## config.mk

```make
export PLATFORM = ihp-sg13g2
export DESIGN_NAME = imem_loader
export DESIGN_NICKNAME = d
export VERILOG_FILES = /design/src/rtl/imem_loader.sv
export SDC_FILE = /design/constraint.sdc
export NUM_CORES = 1
export LEC_CHECK = 0
export BUFFER_PORTS_ARGS = -buffer_cell sg13g2_buf_2
export CAP_MARGIN = 10
export CELL_PAD_IN_SITES_DETAIL_PLACEMENT = 0
export CELL_PAD_IN_SITES_GLOBAL_PLACEMENT = 1
export CORE_MARGIN = 20
export CORE_UTILIZATION = 40
export DETAILED_ROUTE_END_ITERATION = 6
export PLACE_DENSITY_LB_ADDON = 0.1
export SLEW_MARGIN = 15
export SYNTH_ARGS = -nofsm -noshare
export SYNTH_HDL_FRONTEND = slang
export SYNTH_SLANG_ARGS = --single-unit
```

## constraint.sdc

```tcl
create_clock -name clk -period 1.4 [get_ports clk]
set_input_delay 0 -clock clk [delete_from_list [all_inputs] [get_ports clk]]
set_output_delay 0 -clock clk [all_outputs]
set_load 0.02 [all_outputs]
```

## src/rtl/imem_loader.sv

```systemverilog
// Byte-stream loader for instruction memory: packs little-endian bytes into 32-bit
// words, writes them at consecutive word addresses and holds the core until done.
//   state   | meaning
//   IDLE    | waiting for start, core held
//   COLLECT | accepting bytes of the current word
//   WRITE   | one-cycle write strobe of the assembled word
//   DONE    | image complete, core released
//   ERROR   | partial word or overflow, core held
module imem_loader #(
    parameter int ADDR_W    = 8,
    parameter int MAX_WORDS = 64,
    parameter int CNT_W     = $clog2(MAX_WORDS + 1)
) (
    input  logic              clk,
    input  logic              rst,
    input  logic              start,
    input  logic              in_valid,
    output logic              in_ready,
    input  logic [7:0]        in_data,
    input  logic              in_last,
    output logic              mem_we,
    output logic [ADDR_W-1:0] mem_addr,
    output logic [31:0]       mem_wdata,
    output logic              cpu_hold,
    output logic              busy,
    output logic              done,
    output logic              error,
    output logic [CNT_W-1:0]  word_count,
    output logic [31:0]       checksum
);

    typedef enum logic [2:0] {
        S_IDLE    = 3'd0,
        S_COLLECT = 3'd1,
        S_WRITE   = 3'd2,
        S_DONE    = 3'd3,
        S_ERROR   = 3'd4
    } state_t;

    state_t            r_state;
    state_t            w_next;
    logic [1:0]        r_byte_idx;
    logic [23:0]       r_word;
    logic              r_last_f;
    logic              r_mem_we;
    logic [ADDR_W-1:0] r_mem_addr;
    logic [31:0]       r_mem_wdata;
    logic              r_cpu_hold;
    logic              r_busy;
    logic              r_done;
    logic              r_error;
    logic [CNT_W-1:0]  r_word_count;
    logic [31:0]       r_checksum;

    logic              w_accept;
    logic              w_start_load;
    logic [CNT_W-1:0]  w_count_inc;

    assign in_ready    = (r_state == S_COLLECT);
    assign w_accept    = in_valid && in_ready;
    assign w_count_inc = r_word_count + CNT_W'(1);

    always_comb begin
        w_next       = r_state;
        w_start_load = 1'b0;
        case (r_state)
            S_IDLE, S_DONE, S_ERROR: begin
                if (start) begin
                    w_next       = S_COLLECT;
                    w_start_load = 1'b1;
                end
            end
            S_COLLECT: begin
                if (w_accept) begin
                    if (r_byte_idx == 2'd3)
                        w_next = S_WRITE;
                    else if (in_last)
                        w_next = S_ERROR;
                end
            end
            S_WRITE: begin
                // in_last on the final word wins over the capacity limit
                if (r_last_f)
                    w_next = S_DONE;
                else if (w_count_inc == CNT_W'(MAX_WORDS))
                    w_next = S_ERROR;
                else
                    w_next = S_COLLECT;
            end
            default: w_next = S_IDLE;
        endcase
    end

    always_ff @(posedge clk or negedge rst) begin
        if (!rst) begin
            r_state      <= S_IDLE;
            r_byte_idx   <= 2'd0;
            r_word       <= 24'd0;
            r_last_f     <= 1'b0;
            r_mem_we     <= 1'b0;
            r_mem_addr   <= '0;
            r_mem_wdata  <= 32'd0;
            r_cpu_hold   <= 1'b1;
            r_busy       <= 1'b0;
            r_done       <= 1'b0;
            r_error      <= 1'b0;
            r_word_count <= '0;
            r_checksum   <= 32'd0;
        end else begin
            r_state    <= w_next;
            r_mem_we   <= (w_next == S_WRITE);
            r_busy     <= (w_next == S_COLLECT) || (w_next == S_WRITE);
            r_done     <= (w_next == S_DONE);
            r_error    <= (w_next == S_ERROR);
            r_cpu_hold <= (w_next != S_DONE);

            if (w_start_load) begin
                r_word_count <= '0;
                r_checksum   <= 32'd0;
                r_byte_idx   <= 2'd0;
                r_last_f     <= 1'b0;
            end

            if (w_accept) begin
                if (r_byte_idx == 2'd3) begin
                    r_mem_wdata <= {in_data, r_word};
                    r_mem_addr  <= ADDR_W'({r_word_count, 2'b00});
                    r_last_f    <= in_last;
                end else begin
                    r_word[{r_byte_idx, 3'b000} +: 8] <= in_data;
                    r_byte_idx <= r_byte_idx + 2'd1;
                end
            end

            if (r_state == S_WRITE) begin
                r_word_count <= w_count_inc;
                r_checksum   <= r_checksum ^ r_mem_wdata;
                r_byte_idx   <= 2'd0;
            end
        end
    end

    assign mem_we     = r_mem_we;
    assign mem_addr   = r_mem_addr;
    assign mem_wdata  = r_mem_wdata;
    assign cpu_hold   = r_cpu_hold;
    assign busy       = r_busy;
    assign done       = r_done;
    assign error      = r_error;
    assign word_count = r_word_count;
    assign checksum   = r_checksum;

endmodule

```

==> metrics, run 1 <==
final weighted congestion in routability-driven placement=just over 0.5; Worst-Margin Slew=~0.34 ns; Synth Flop Type=sg13g2_dfrbpq_1; number of search-and-repair iterations in the first detailed-routing pass=4; busiest layer in global routing=Metal2; core utilization of the finished layout=between 50% and 60%; TritonCTS clock tree=done; chip height=about 190 um; register area share after synthesis=roughly three fifths; element type at the critical path end=register; largest net degree at the start of global routing=17; DIE AREA=35,600 sq um; post-route clock skew=around 0.004 ns; total routing resource utilization after global routing=between 6 and 7%; Max Fanout on Critical Path=8; Setup Crit Path Kind=reg -> reg; number of rows in the core area=38; launching element of the worst setup path=error; synthesis-to-finish area growth=22.2%; number of different library cells in the post-synthesis netlist=27; number of ports placed on the die boundary=98; Ant. Diodes=0; violations in the final reports=fanout limit; startpoint of the worst-slack reg-to-reg timing path=error; share of cells above drive strength 1=22.2%; # Taps=0; global-route track usage on Metal3=approximately 11%; clock-pin slew on the worst setup and hold paths=about 0.030 ns; starting utilization of the core area=41.5%; VDD IR max=roughly 9.3 mV; maximum level of the CTS H-tree=4; core box area=roughly 21,000 sq um; area fraction in compound gates after synthesis=around an eighth; setup slack, reg-to-reg=0.16 ns; arrival time at the worst endpoint=between 1 and 1.5 ns; Synth Warn #=1; sum of overflow across all layers after global routing=0; Worst Setup EP=r_word[23]; total of cells resized after clock tree synthesis=0; Final Max Tran Viols=0; Synth Register Bits=roughly 110; share of the clock period used by the worst path after layout=between 80 and 90%; length of routed Metal4 wiring=65 um; required time of the critical path=1.57 ns; power density over the cells=1060 nW/um^2; number of global-route vias before repair=3,765; clock buffers created by TritonCTS=17; syn avg cell area=~20 sq um; MaxCap Viol Count=0; hold violation total from the final report=0; number of antenna violations at the first check in global routing=0; CTS sink count=~110; Post-DRT Antenna Nets=0; routed wl Metal3=roughly 8100 um; total routed wirelength=around 17,000 um; clock root buffer=sg13g2_buf_8; RSZ-0062 raised after global routing=false; buffer levels on the longest clock path=2; global-route wire length before repair=26,700 um; number of fill cells in the layout=1,208; worst-case setup margin in the final layout=about 0.16 ns; Worst setup SP type=register; hpwl dp=roughly 13,000 um; cells on worst reg2reg path=6; Setup TNS Final=0 ns; run status=complete, but fails checks; multiplexer share of the synthesized area=around 7.0%; IO buf count=between 90 and 100; routed length on Metal2=9040 um; die width=189 um; average wire length per cell after detail routing=29.0 um; Metal4 usage in global routing=0%; RR Endpoint=r_word[23]; drt initial violations=about 150; basic-gate share of the synthesized area counting and, or, nand and nor cells=a little under an eighth; fmax=around 800 MHz; post-synthesis instance area=8830 sq um; worst relative slew slack=86.3%; largest family of logic cells by synthesized area=compound AO/OA/AOI/OAI gates; Global Route Metal2 Usage=between 15 and 20%; post-synthesis xor/xnor area fraction=0.164%; vias per inst=a little under 6; minimum clock period=1.24 ns; synthesized instance count=between 400 and 500; total of endpoints with negative setup slack in the final report=0; routed vias=around 3,500; path class of the lowest-slack min-delay path=in -> async; remaining design rule violation count=0; final-stage net count=around 600; worst slack, placed=just under 0.06 ns; reported leakage power=approximately 730 nW; number of max-fanout violations in the final report=1; clock latency reported for the late side of the worst-skew pair=between 0.2 and 0.3 ns
[per-stage QoR]
stage	std cells	hold WS [ns]	power [mW]	area, sq um
after global routing	595	0.0721	12.0	10800
after CTS	593	0.0610	11.5	10800
after floorplan	438	0.0956	7.84	8840
after detailed placement	564	0.195	8.90	9840
final	595	0.0829	11.4	10800
after global placement	564	0.182	8.87	9840
[cell usage in the layout, fill, tap and decap left out]
master                synthesis  final
sg13g2_dfrbpq_1             111    111
sg13g2_a21o_1                 1      1
sg13g2_buf_8                 13      9
sg13g2_buf_4                  1      2
sg13g2_or2_1                  4      4
sg13g2_a21oi_1               41     41
sg13g2_a221oi_1               1      1
sg13g2_nand3b_1              35     35
sg13g2_buf_2                 10    103
sg13g2_buf_16                 0     16
sg13g2_nor2_1                 5      5
sg13g2_nand4_1                2      2
sg13g2_nor2_2                 1      1
sg13g2_nand2b_1               4      4
sg13g2_nor3_1                 4      4
sg13g2_o21ai_1               73     73
sg13g2_and2_1                 3      3
sg13g2_nand2_1               37     37
sg13g2_mux2_1                34     34
sg13g2_nand3_1                2      2
sg13g2_xor2_1                 1      1
sg13g2_and3_1                 1      1
sg13g2_tielo                  1      2
sg13g2_buf_1                  5     44
sg13g2_inv_1                 42     43
sg13g2_and4_1                 1      1
sg13g2_nor4_2                 1      1
sg13g2_nor4_1                 3      3
sg13g2_dlygate4sd3_1          0     11
[per-layer routing]
layer   part of all wire [%]  up-vias
Metal5                     0        -
Metal3                    47       21
Metal1                     -     1900
Metal2                    52     1608
Metal4                  0.38        0
[power breakdown]
part | internal (mW) | switching [mW] | total, mW
clock network | 1.71 | 0.874 | 2.59
logic | 1.13 | 1.33 | 2.46
registers | 5.86 | 0.512 | 6.37
[cell usage after synthesis (2+ instances only)]
cell type	instances	area [sq um]
sg13g2_dfrbpq_1	111	5440
sg13g2_nand4_1	2	21.8
sg13g2_nand3b_1	35	445
sg13g2_nand2b_1	4	36.3
sg13g2_nor4_1	3	32.7
sg13g2_and2_1	3	27.2
sg13g2_inv_1	42	229
sg13g2_mux2_1	34	617
sg13g2_nor3_1	4	36.3
sg13g2_buf_1	5	36.3
sg13g2_buf_2	10	90.7
sg13g2_or2_1	4	36.3
sg13g2_a21oi_1	41	372
sg13g2_nand2_1	37	269
sg13g2_o21ai_1	73	662
sg13g2_buf_8	13	307
sg13g2_nor2_1	5	36.3
sg13g2_nand3_1	2	18.1
[logic make-up (layout without fill, tap and decap cells)]
logic type,Yosys count,in the layout
AOI/OAI and AO/OA,116,116
xor gates and xnor gates,1,1
buffers and inverters,71,228
DFF,111,111
muxes,34,34
other,1,2
and+or+nand+nor,103,103
[cell type report]
type	count	area (sq um)	area share (%)
Multi-Input combinational cell	254	2710	25.1
Inverter	42	229	2.12
Tie cell	2	14.5	0.134
Timing Repair Buffer	168	1650	15.3
Sequential cell	111	5440	50.4
Clock buffer	17	749	6.94
Clock inverter	1	5.44	0.0504
[timing repair]
action                                  4_1_cts  5_1_grt
setup buffers                                 0        2
endpoints found under the setup margin        0       19
hold endpoints to repair                     37        0
hold buffers                                 11        0
[worst min-delay path by stage]
stage / cells after the start / from / to
global placement: 3 / in_last / r_last_f
floorplan: 0 / rst / busy
detailed placement: 3 / in_last / r_last_f
global route: 2 / rst / r_word[22]
CTS: 2 / rst / checksum[21]
finish: 2 / rst / r_word[22]
[critical path, stage by stage (launching register included)]
cell and delay, ns:
sg13g2_dfrbpq_1 0.21, sg13g2_nand3b_1 0.12, sg13g2_buf_4 0.11, sg13g2_buf_1 0.07, sg13g2_nor4_1 0.28, sg13g2_buf_8 0.18
sg13g2_mux2_1 0.16
[registers in the layout (all words and copies together) (netlist names)]
signal	cells
checksum	32
busy	1
done	1
cpu_hold	1
mem_we	1
r_byte_idx	2
mem_wdata	32
error	1
mem_addr	6
r_state	2
r_last_f	1
r_word	24
word_count	7
(Power assumes the default switching activity.)
==> run 2, diff against run 1 <==
==> constraint.sdc (replaced) <==
create_clock -name clk -period 1.35 [get_ports clk]
set_input_delay 0 -clock clk [delete_from_list [all_inputs] [get_ports clk]]
set_output_delay 0 -clock clk [all_outputs]
set_load 0.02 [all_outputs]
==> run 2 against run 1 <==
  * The flow still finishes with violations (fanout limit)
  * Largest power group unchanged
  * Critical path type unchanged
  * Die area stayed put
  * Sequential cell count stayed put
  * Final cell count is 0.67% higher
  * Combinational power is 4% higher
  * Worst setup slack worse by 0.046 ns
  * Final area is 0.15% higher
  * Sequential share of layout area is 0.076 points lower
  * Non-clock buffer count is 4 higher
  * Maximum frequency is 0.31% higher
  * Power is 3.6% higher
==> metrics, run 2 (same netlist as run 1, synthesis figures left out) <==
clock latency reported for the late side of the worst-skew pair=around 0.3 ns; vias per inst=roughly 5.9; maximum level of the CTS H-tree=4; Setup Crit Path Kind=reg -> reg; length of routed Metal4 wiring=112 um; Final Max Tran Viols=0; number of rows in the core area=38; clock root buffer=sg13g2_buf_8; Post-DRT Antenna Nets=0; Worst Hold Slack=0.269 ns; element type at the critical path end=register; TritonCTS clock tree=done; required time of the critical path=1.54 ns; worst relative slew slack=86.7%; synthesis-to-finish area growth=22.4%; list of cells traversed by the critical path=nand3b_1 -> buf_1 -> nor4_1 -> buf_8 -> mux2_1; Worst-Margin Slew=0.333 ns; core utilization of the finished layout=50.8%; number of global-route vias before repair=roughly 4,000; DIE AREA=~36,000 sq um; minimum clock period=1.24 ns; delay of the slowest cell on the worst path=0.27 ns; hpwl dp=around 13,000 um; final-stage net count=a little over 600; Worst setup SP type=register; most common cell after layout, fill and taps aside=sg13g2_dfrbpq_1; drt initial violations=~170; number of buffer and inverter instances along the worst setup path=2; share of cells above drive strength 1=22.5%; Cells after DPL=between 500 and 600; hold violation total from the final report=0; final weighted congestion in routability-driven placement=0.519; worst-case setup margin in the final layout=~0.11 ns; reported leakage power=between 700 and 800 nW; buffer levels on the longest clock path=2; fmax=slightly above 800 MHz; worst slack, placed=0.0504 ns; post-route clock skew=between 0.01 and 0.015 ns; number of antenna violations at the first check in global routing=0; path class of the lowest-slack min-delay path=in -> reg; Ant. Diodes=0; average wire length per cell after detail routing=a little under 30 um; total of endpoints with negative setup slack in the final report=0; largest net degree at the start of global routing=17; starting utilization of the core area=about two fifths; number of standard cells in the layout, taps in and fillers out=around 600; MaxCap Viol Count=0; number of ports placed on the die boundary=98; CTS sink count=approximately 110; routed length on Metal2=~9000 um; core box area=around 21,000 sq um; die width=189 um; remaining design rule violation count=0; sum of overflow across all layers after global routing=0; arrival time at the worst endpoint=1.42 ns; # Taps=0; total routed wirelength=roughly 17,000 um; chip height=189 um; clock buffers created by TritonCTS=17; routed wl Metal3=8180 um; total routing resource utilization after global routing=6.69%; power density over the cells=about 1100 nW/um^2; run status=complete, but fails checks; VDD IR max=between 9 and 10 mV; routed vias=~3,500; share of the clock period used by the worst path after layout=approximately nine tenths; family of cells with the greatest summed delay on the critical path=simple AND/OR/NAND/NOR gates; global-route wire length before repair=approximately 27,000 um; clock-pin slew on the worst setup and hold paths=approximately 0.03 ns; number of search-and-repair iterations in the first detailed-routing pass=4; area taken by multi-input logic gates=2720 sq um; commonest cells after routing, fill and taps aside=111 x sg13g2_dfrbpq_1, 105 x sg13g2_buf_2, 73 x sg13g2_o21ai_1, 45 x sg13g2_buf_1, 43 x sg13g2_inv_1; number of max-fanout violations in the final report=1; Max Fanout on Critical Path=8; violations in the final reports=fanout limit; cell with the largest stage delay on the worst path=sg13g2_nor4_1; number of fill cells in the layout=roughly 1,200; Sequential Area=5440 sq um; IO buf count=95
==> run 2: changes by cell type in the layout (fill, tap and decap cells not counted) <==
| cell | delta |
|---|---|
| sg13g2_nor4_1 | -1 |
| sg13g2_buf_1 | +1 |
| sg13g2_buf_4 | +4 |
| sg13g2_nor4_2 | +1 |
| sg13g2_buf_8 | -4 |
| sg13g2_buf_2 | +2 |
| sg13g2_dlygate4sd3_1 | +1 |
==> run 2: power breakdown <==
part / switching (mW) / internal (mW)
Combinational: 1.39 / 1.17
Sequential: 0.514 / 6.08
Clock: 0.909 / 1.78
Total: 2.81 / 9.02
==> run 2: metrics by stage <==
step	power, mW	setup TNS [ns]	area [sq um]
2_1_floorplan	8.13	0	8840
3_3_place_gp	9.20	0	9820
3_5_place_dp	9.21	0	9830
4_1_cts	12.0	0	10800
5_1_grt	12.4	-0.0211	10800
6_report	11.8	0	10800
==> run 2: worst reg2reg max path: cells and delay by family (launching register included) <==
kind,cells,stage delay [ns]
and+or+nand+nor,2,0.45
muxes,1,0.16
buffers and inverters,2,0.31
DFF,1,0.20
==> run 2: metal layers <==
metal	global-route usage, %	up-vias	share of wire (%)
Metal1	-	1900	-
Metal2	15.8	1616	52
Metal3	11.4	16	47
Metal4	0	0	0.65
Metal5	0	-	0
==> run 2: repair_timing <==
| action | in CTS | in global routing |
|---|---|---|
| setup buffers | 0 | 2 |
| resized for setup | 0 | 3 |
| endpoints found under the hold margin | 38 | 0 |
| endpoints found under the setup margin | 0 | 20 |
| hold buffers | 12 | 0 |
==> run 2: path summary, 6_finish.rpt <==
| kind | cells past startpoint | from | slack, ns | to |
|---|---|---|---|---|
| max | 5 | error | 0.11 | r_word[11] |
| min | 4 | in_last | 0.27 | r_last_f |
| max reg2reg | 5 | error | 0.11 | r_word[11] |
| min reg2reg | 2 | r_word[5] | 0.28 | mem_wdata[5] |
| max in group asynchronous | 4 | rst | 0.56 | r_word[17] |
| min in group asynchronous | 2 | rst | 0.30 | checksum[19] |
==> run 2: area by class of cell <==
type | count | share of cell area (%)
Timing Repair Buffer | 172 | 15.3
Inverter | 42 | 2.11
Multi-Input combinational cell | 254 | 25.2
Tie cell | 2 | 0.134
Clock buffer | 17 | 6.93
Clock inverter | 1 | 0.0503
Sequential cell | 111 | 50.3
==> run 3, diff against run 2 <==
==> config.mk (replaced) <==
export PLATFORM = ihp-sg13g2
export DESIGN_NAME = imem_loader
export DESIGN_NICKNAME = d
export VERILOG_FILES = /design/src/rtl/imem_loader.sv
export SDC_FILE = /design/constraint.sdc
export NUM_CORES = 1
export LEC_CHECK = 0
export CAP_MARGIN = 10
export CORE_MARGIN = 20
export CORE_UTILIZATION = 40
export DETAILED_ROUTE_END_ITERATION = 6
export DONT_BUFFER_PORTS = 1
export SLEW_MARGIN = 15
export SYNTH_ARGS = -nofsm -noshare
export SYNTH_HDL_FRONTEND = slang
export SYNTH_SLANG_ARGS = --single-unit
==> run 3 against run 2 <==
  * The run still ends with fanout limit unresolved
  * Final cell count shrank 18%
  * First-iteration DRC count rose by 6.4%
  * Sequential power increased by 8.3%
  * Hold slack got worse by 0.050 ns
  * Power fell by 4.3%
  * Die area unchanged
  * Final area is 8.7% lower
  * Critical path type unchanged
  * Global-route usage down 0.40 points
  * Wire length is 4.6% lower
==> metrics, run 3 (same netlist as run 1, synthesis figures left out) <==
reported leakage power=780 nW; Max Fanout on Critical Path=8; Setup Crit Path Kind=reg -> reg; starting utilization of the core area=roughly two fifths; element type at the critical path end=register; CTS sink count=about 110; minimum clock period=roughly 1.3 ns; largest net degree at the start of global routing=~110; die width=roughly 190 um; combinational fraction of design power=a little over an eighth; clock buffers created by TritonCTS=17; commonest cells after routing, fill and taps aside=111 x sg13g2_dfrbpq_1, 73 x sg13g2_o21ai_1, 43 x sg13g2_inv_1, 41 x sg13g2_a21oi_1, 38 x sg13g2_buf_1; total of endpoints with negative setup slack in the final report=0; cell repeated most along the worst path=sg13g2_buf_1; Clock Power Share=between 20% and 30%; TritonCTS clock tree=done; routed wl Metal3=approximately 7500 um; Final Max Tran Viols=0; violations in the final reports=fanout limit; number of antenna violations at the first check in global routing=0; worst-case setup margin in the final layout=~0.08 ns; required time of the critical path=between 1.5 and 2 ns; fmax=~790 MHz; average wire length per cell after detail routing=roughly 34 um; remaining design rule violation count=0; maximum level of the CTS H-tree=4; length of routed Metal4 wiring=301 um; post-route clock skew=0.00483 ns; routed vias=3,267; Worst setup SP type=register; number of fill cells in the layout=~1,200; clock latency reported for the late side of the worst-skew pair=0.30 ns; global-route wire length before repair=24,900 um; net load switching power=~2.7 mW; Cells after DPL=roughly 460; number of global-route vias before repair=~3,300; cell internal pwr=8.61 mW; most common cell after layout, fill and taps aside=sg13g2_dfrbpq_1; final weighted congestion in routability-driven placement=approximately 0.54; total of cells resized after clock tree synthesis=0; chip height=about 190 um; worst slack, placed=approximately 0.046 ns; total routed wirelength=approximately 16,000 um; sum of overflow across all layers after global routing=0; Worst-Margin Slew=between 0.3 and 0.4 ns; IO buf count=0; VDD IR max=~11 mV; hpwl dp=~12,000 um; core box area=approximately 21,000 sq um; clock-pin slew on the worst setup and hold paths=~0.030 ns; DIE AREA=around 36,000 sq um; final-stage net count=approximately 510; number of search-and-repair iterations in the first detailed-routing pass=4; share of cells above drive strength 1=roughly 6.7%; total routing resource utilization after global routing=around 6.3%; Max Used Layer=Metal4; number of standard cells in the layout, taps in and fillers out=approximately 500; list of cells traversed by the critical path=buf_1 -> or2_1 -> a21oi_1 -> buf_1 -> buf_1 -> a21oi_1; drt initial violations=around 180; switching fraction of total power=23.9%; arrival time at the worst endpoint=~1.4 ns; delay of the slowest cell on the worst path=about 0.23 ns; clock root buffer=sg13g2_buf_8; Ant. Diodes=0; buffer levels on the longest clock path=2; core utilization of the finished layout=46.3%; worst relative slew slack=between 80 and 90%; power density over the cells=between 1000 and 1500 nW/um^2; cell with the largest stage delay on the worst path=sg13g2_buf_1; Post-DRT Antenna Nets=0; part of the power in registers=between 60% and 70%; path class of the lowest-slack min-delay path=in -> reg; MaxCap Viol Count=0; routed length on Metal2=approximately 8700 um; number of ports placed on the die boundary=~100; vias per inst=between 6 and 7; run status=complete, but fails checks; number of max-fanout violations in the final report=3; share of the clock period used by the worst path after layout=between 90% and 100%; synthesis-to-finish area growth=11.8%; hold violation total from the final report=0; # Taps=0; number of rows in the core area=38
-- run 3: changes by cell type in the layout (fill, tap and decap cells not counted), sizes merged --
cell and delta:
buf -108
-- run 3: layer usage --
metal | global-route usage (%) | vias to the layer above
Metal1 | - | 1688
Metal2 | 15.7 | 1528
Metal4 | 0 | 0
Metal3 | 10.1 | 51
Metal5 | 0 | -
-- run 3: critical path, delay by kind of cell (launching register included) --
family                 cells  cell delay (ns)
DFF                        1             0.21
AOI/OAI and AO/OA          2             0.20
buffers and inverters      3             0.58
and+or+nand+nor            1             0.15
-- run 3: final cells by class --
type / count / area [sq um] / share of cell area, %
clock buffers: 17 / 749 / 7.59
inverters: 42 / 229 / 2.32
tie cells: 2 / 14.5 / 0.147
flip-flops and latches: 111 / 5440 / 55.1
clock inverters: 1 / 5.44 / 0.0551
multi-input cells: 254 / 2710 / 27.5
repair buffers: 64 / 726 / 7.35
-- run 3: final timing paths --
path	slack (ns)	depth (start not counted)	to	startpoint
hold reg to reg	0.28	2	mem_wdata[13]	r_word[13]
min in group asynchronous	0.43	2	r_state[1]	rst
max in group asynchronous	0.75	3	r_word[22]	rst
setup / recovery	0.08	6	checksum[30]	r_state[1]
hold / removal	0.22	3	r_last_f	in_last
setup reg to reg	0.08	6	checksum[30]	r_state[1]
-- run 3: power by group through the flow --
| stage | Combinational [mW] | Sequential [mW] | Clock (mW) |
|---|---|---|---|
| finish | 1.50 | 7.14 | 2.68 |
| global route | 1.67 | 7.28 | 2.86 |
| CTS | 1.44 | 7.19 | 2.74 |
| detailed placement | 1.41 | 7.22 | 0 |
| global placement | 1.35 | 7.21 | 0 |
| floorplan | 1.19 | 6.94 | 0 |
-- run 3: what timing repair did --
action                                  in CTS  in global routing
endpoints found under the hold margin      151                 43
endpoints found under the setup margin       0                 21
setup buffers                                0                  3
hold buffers                                11                  3
-- run 3: metrics by stage --
step	total power [mW]	hold WS [ns]	instance area, sq um	setup TNS (ns)
final	11.3	0.219	9870	0
after global routing	11.8	0.199	9870	-0.00500
after CTS	11.4	-0.181	9740	0
after detailed placement	8.63	0.104	8800	0
after global placement	8.56	0.0997	8800	0
after floorplan	8.13	0.0956	8840	0
